===== config.mk =====
export PLATFORM = ihp-sg13g2
export DESIGN_NAME = pipe_stage_reg
export DESIGN_NICKNAME = d
export VERILOG_FILES = /design/src/rtl/pipe_stage_reg.sv
export SDC_FILE = /design/constraint.sdc
export NUM_CORES = 1
export LEC_CHECK = 0
export ABC_AREA = 1
export ABC_CLOCK_PERIOD_IN_PS = 1900
export BUFFER_PORTS_ARGS = -buffer_cell sg13g2_buf_4
export CAP_MARGIN = 20
export CORE_MARGIN = 20
export CORE_UTILIZATION = 47
export DETAILED_ROUTE_END_ITERATION = 16
export HOLD_SLACK_MARGIN = 0.06
export PLACE_DENSITY = 0.82
export SLEW_MARGIN = 40
export SYNTH_ARGS = -nofsm -noshare
export SYNTH_HDL_FRONTEND = slang
export SYNTH_SLANG_ARGS = --single-unit

===== constraint.sdc =====
create_clock -name clk -period 1.9 [get_ports clk]
set_clock_uncertainty 0.2 [all_clocks]
set_input_delay 0.19 -clock clk [delete_from_list [all_inputs] [get_ports clk]]
set_output_delay 0.19 -clock clk [all_outputs]
set_load 0.1 [all_outputs]

===== src/rtl/pipe_stage_reg.sv =====
// Inter-stage pipeline register for the five-stage core: one packed bundle plus valid,
// ready/valid handshake, flush-to-bubble, and an optional 2-entry skid buffer.
module pipe_stage_reg #(
   parameter int                DATA_W     = 32*5+5,
   parameter bit                SKID       = 1'b0,
   parameter logic [DATA_W-1:0] BUBBLE_VAL = '0
) (
   input  logic              clk,
   input  logic              reset,
   input  logic              flush,
   input  logic              in_valid,
   output logic              in_ready,
   input  logic [DATA_W-1:0] in_data,
   output logic              out_valid,
   input  logic              out_ready,
   output logic [DATA_W-1:0] out_data,
   output logic [1:0]        occ
);

   logic accept;
   logic consume;

   assign accept  = in_valid & in_ready;
   assign consume = out_valid & out_ready;

   generate
      if (SKID == 1'b0) begin : g_single
         logic              vld_q;
         logic [DATA_W-1:0] data_q;

         // A stalled-but-full register can still take a new bundle when the old one leaves.
         assign in_ready = out_ready | ~vld_q;

         always_ff @(posedge clk) begin
            if (!reset || flush) begin
               vld_q  <= 1'b0;
               data_q <= BUBBLE_VAL;
            end else if (accept) begin
               vld_q  <= 1'b1;
               data_q <= in_data;
            end else if (consume) begin
               vld_q  <= 1'b0;
               data_q <= BUBBLE_VAL;
            end
         end

         assign out_valid = vld_q;
         assign out_data  = data_q;
         assign occ       = {1'b0, vld_q};
      end else begin : g_skid
         typedef enum logic [1:0] {
            EMPTY = 2'd0,
            ONE   = 2'd1,
            TWO   = 2'd2
         } state_t;

         state_t            state;
         state_t            state_nxt;
         logic [DATA_W-1:0] main_q;
         logic [DATA_W-1:0] main_nxt;
         logic [DATA_W-1:0] skid_q;
         logic [DATA_W-1:0] skid_nxt;
         logic              rdy_q;

         // in_ready is derived from the next state so it is a plain flop, not a comb path.
         always_ff @(posedge clk) begin
            if (!reset) begin
               state  <= EMPTY;
               main_q <= BUBBLE_VAL;
               skid_q <= BUBBLE_VAL;
               rdy_q  <= 1'b1;
            end else begin
               state  <= state_nxt;
               main_q <= main_nxt;
               skid_q <= skid_nxt;
               rdy_q  <= (state_nxt != TWO);
            end
         end

         always_comb begin
            state_nxt = state;
            main_nxt  = main_q;
            skid_nxt  = skid_q;
            if (flush) begin
               state_nxt = EMPTY;
               main_nxt  = BUBBLE_VAL;
               skid_nxt  = BUBBLE_VAL;
            end else begin
               case (state)
                  EMPTY: begin
                     if (accept) begin
                        state_nxt = ONE;
                        main_nxt  = in_data;
                     end
                  end
                  ONE: begin
                     case ({accept, consume})
                        2'b10: begin
                           state_nxt = TWO;
                           skid_nxt  = in_data;
                        end
                        2'b01: begin
                           state_nxt = EMPTY;
                           main_nxt  = BUBBLE_VAL;
                        end
                        2'b11: main_nxt = in_data;
                        default: ;
                     endcase
                  end
                  TWO: begin
                     if (consume) begin
                        state_nxt = ONE;
                        main_nxt  = skid_q;
                        skid_nxt  = BUBBLE_VAL;
                     end
                  end
                  default: begin
                     state_nxt = EMPTY;
                     main_nxt  = BUBBLE_VAL;
                     skid_nxt  = BUBBLE_VAL;
                  end
               endcase
            end
         end

         assign in_ready  = rdy_q;
         assign out_valid = (state != EMPTY);
         assign out_data  = main_q;
         assign occ       = state;
      end
   endgenerate

endmodule


### Yosys cells after proc, flatten, opt, wreduce, memory -nomap -nowiden

Index checks and enable logic that the tools add are counted.

| operators by class | value |
|---|---|
| muxes and demuxes | 4 |
| bitwise gates (word level) | 4 |
| reductions and logical operators | 3 |

Operators by type and width:

| operator | count |
|---|---|
| 2-to-1 mux 165 bit | 2 |
| bitwise AND 1 bit | 2 |
| 2-to-1 mux 1 bit | 2 |
| nonzero test 2 bit | 1 |
| zero test 1 bit | 1 |
| logical OR 1 bit | 1 |
| NOT 1 bit | 1 |
| bitwise OR 1 bit | 1 |

| storage, ports and cells | value |
|---|---|
| register bits after elaboration | 166 |
| input bits | 170 |
| output and inout bits | 169 |
| logic and storage cells | 13 |

### Depth between registers and ports, before layout

| logic depth | value |
|---|---|
| depth after elaboration | 4 |
| mapped depth | 7 |
| depth with buffers taken out | 4 |

### Worst setup path after synthesis

No wires, ideal clock.

| timing path | value |
|---|---|
| path kind | register -> register |
| start | reg g_single.vld_q, in the netlist out_valid |
| end | reg g_single.data_q[148], in the netlist out_data[148] |
| library setup time | 0.126 ns |
| arrival | 1.057 ns |
| data required time | 1.574 ns |
| slack | 0.518 ns |
| stages on the path, launching flop included | 6 |
| buffers on the path | 2 |
| period minus slack after synthesis | 1.382 ns |
| path through | dfrbpq_1 > nand2_2 > buf_8 > buf_2 > nand3_1 > a21oi_1 |

| between the ends | value |
|---|---|
| cells in the longest elaborated chain, start to end | 4 |
| elaborated cells on any way between the ends | 6 |
| those cells by class | mux: 1; bitwise: 4; reduce/logical: 1 |

Ends and longest elaborated chain:

| what | RTL line | source |
|---|---|---|
| start: declaration | 28 | `logic vld_q;` |
| start signal: assignment | 36 | `vld_q <= 1'b0;` |
| start signal: assignment | 39 | `vld_q <= 1'b1;` |
| start signal: assignment | 42 | `vld_q <= 1'b0;` |
| NOT 1 bit (*) | 32 | `assign in_ready = out_ready \| ~vld_q;` |
| bitwise OR 1 bit (*) | 32 |  |
| via in_ready | 12 | `output logic in_ready,` |
| bitwise AND 1 bit (*) | 23 | `assign accept = in_valid & in_ready;` |
| 2-to-1 mux 165 bit or nonzero test 2 bit (tied branches) | - |  |
| end signal: assignment | 40 | `data_q <= in_data;` |
| end: declaration | 29 | `logic [DATA_W-1:0] data_q;` |

The timed path passes the listed nets; every way through them passes the cells marked *.
A chain may end at the register's enable or synchronous reset.

### Final worst setup path

| timing path | value |
|---|---|
| start | reg g_single.vld_q, in the netlist out_valid |
| end | reg g_single.data_q[151], in the netlist out_data[151] |

| between the ends | value |
|---|---|
| cells in the longest elaborated chain, start to end | 4 |
| elaborated cells on any way between the ends | 6 |
| those cells by class | mux: 1; bitwise: 4; reduce/logical: 1 |

Ends and longest elaborated chain:

| what | RTL line |
|---|---|
| NOT 1 bit | 32 |
| bitwise OR 1 bit | 32 |
| bitwise AND 1 bit | 23 |
| 2-to-1 mux 165 bit or nonzero test 2 bit (tied branches) | - |

Several ways; a longest one is shown, not always the timed one.

==> flow_summary.toml <==
[cts]
cts_tree = "done"
postCtsSetupBuffers = 0
numClockSinks = 166
root_buffer = "buf_8"
path_clk_slew_ns = 0.03
h-tree-depth = 5
insertion_delay_ns = 0.36
cts_resized = 0
clockBufferDepth = 3
cts_made_buffers = 49
cts_hold_buf = 207

[sta]
min_period_over_period = 0.9115
fmax_mhz = 577.4
hold_ws_ns = 0.1056
drv_fanout = 1
maxSlewHeadroom = 0.9067
hold_violations = 0
tightest_slew_ns = 0.2340
tns_ns = 0
setup_violations = 0
rsz0062_at_grt = "false"
drv_slew = 0
fin_crit_ns = 1.732

[synth]
yosys_warnings = 1
synth-seq-cells = 166
synth-seq-area-share = 0.5759
synthesis.area_sq_mm = 0.01412
synthCells = 766
synth_cell_types = 13
syn_area_per_cell_sq_um = 18.44

[floorplanning]
die-area_sq_mm = 0.04551
rows = 45
tap-cell-count = 0
fp.coreArea_sq_mm = 0.02939
start_util = 0.4804
fp.dieW_um = 213.3
top_level_ports = 339
die_h_um = 213.3

[place]
gp_congestion = 0.6144
io_buffers = 337
post-dp-hpwl_um = 32270

[cells_and_area]
syn_to_final_growth_pct = 75.83
utilization = 0.8448
final_common_cell = "buf_4"
multi_input_area_sq_mm = 0.004541
drive_above_1_share = 0.2544
layout_common_cells = "337 x buf_4, 330 x nand3_1, 207 x dlygate4sd3_1"
fillCellCount = 819
ff_latch_area_sq_mm = 0.008132
fin_nets = 1746
antennaDiodeCount = 0

[worst_setup_path]
endpoint_kind = "flop"
cpMaxStageDelayCell = "dlygate4sd3_1"
required_ns = 1.95
slowest_delay_ns = 0.39
path_class = "reg -> reg"
crit_path_start_kind = "flop"
crit_arrival_ns = 1.78
crit_fanout = 8
crit_chain = "nand2_2, buf_8, buf_2, buf_1, nand3_1, a21oi_1, dlygate4sd3_1"

[outcome]
outcome = "finished with violations"
violations = "max-fanout violations"

[drt]
drt_wl_total_um = 57290
final_antenna_net_count = 0
via_per_inst = 6.327
vias = 9997
drc = 0
drt-metal2-wl_um = 27770
wl_metal4_um = 6012
top_layer = "Metal5"
routedWlPerCell_um = 36.26
drtIter0Drc = 1036
first_pass_iters = 7
wl_metal3_um = 23370

[power]
power_density_mw_per_mm2 = 407.4
leakage_uw = 0.5908
irDropWorstVdd_mv = 4.574

[global_route]
first_global_vias = 9822
grt_antenna_before_repair = 0
track_usage = 0.1657
grt_pass1_wl_um = 83170
grt_max_degree = 17
overflow = 0

[job]
maxCapViolCount = 0

[min_path]
hold_class = "reg -> reg"
flip-flops by register name (all words and copies together) (netlist names):
name and count:
out_data 165, out_valid 1
final cells by class:
type | count | share of cell area
inverters | 3 | 0.0007307
tie cells | 167 | 0.04881
flip-flops and latches | 166 | 0.3275
clock buffers | 49 | 0.06058
clock inverters | 6 | 0.001315
repair buffers | 689 | 0.3782
multi-input cells | 500 | 0.1829
logic make-up after synthesis:
group	Yosys count	synth area share
compound gates	166	0.1066
buf+inv	98	0.1015
flops	166	0.5759
simple gates	334	0.2150
other cells	2	0.001028
critical path: cells and delay by family (launching register included):
family,cells,cell delay [ns]
simple gates,2,0.28
flops,1,0.25
compound gates,1,0.07
buf+inv,4,0.81
cells in the mapped netlist:
| cell | count | area, sq um |
|---|---|---|
| nand2_2 | 3 | 32.66 |
| dfrbpq_1 | 166 | 8132 |
| buf_1 | 7 | 50.80 |
| tielo | 1 | 7.258 |
| inv_1 | 2 | 10.89 |
| buf_4 | 16 | 232.2 |
| a21oi_1 | 166 | 1506 |
| buf_8 | 33 | 778.4 |
| tiehi | 1 | 7.258 |
| nand2b_1 | 1 | 9.072 |
| nand3_1 | 330 | 2994 |
| inv_2 | 1 | 7.258 |
| buf_2 | 39 | 353.8 |
stage by stage:
stage | setup WS [ns] | cell area [sq um] | power (uW) | cells
after floorplan | 0.5179 | 15320 | 5624 | 931
after global placement | 0.5172 | 19910 | 5988 | 1318
after detailed placement | 0.4876 | 19910 | 6001 | 1318
after CTS | 0.2087 | 24830 | 9946 | 1580
after global routing | 0.04887 | 24830 | 10320 | 1580
final | 0.1682 | 24830 | 10120 | 1580
per-layer routing:
metal   global-route usage  up-vias
Metal5                   0        -
Metal4             0.02385       24
Metal3              0.2322      791
Metal2              0.4327     4816
Metal1                   -     4366
final timing paths:
kind / startpoint / to / slack, ns / cells after the start
worst min register to register: out_data[131]$_SDFFE_PP0P_ / out_data[131]$_SDFFE_PP0P_ / 0.11 / 2
worst max register to register: out_valid$_SDFFE_PP0P_ / out_data[151]$_SDFFE_PP0P_ / 0.17 / 7
worst min-delay path: out_data[131]$_SDFFE_PP0P_ / out_data[131]$_SDFFE_PP0P_ / 0.11 / 2
worst max-delay path: out_valid$_SDFFE_PP0P_ / out_data[151]$_SDFFE_PP0P_ / 0.17 / 7
power breakdown:
group	switching [uW]	total (uW)	internal [uW]
logic	826	1430	605
registers	49.6	4910	4860
clock network	1270	3770	2510
total	2140	10100	7980
(Power assumes the default switching activity.)
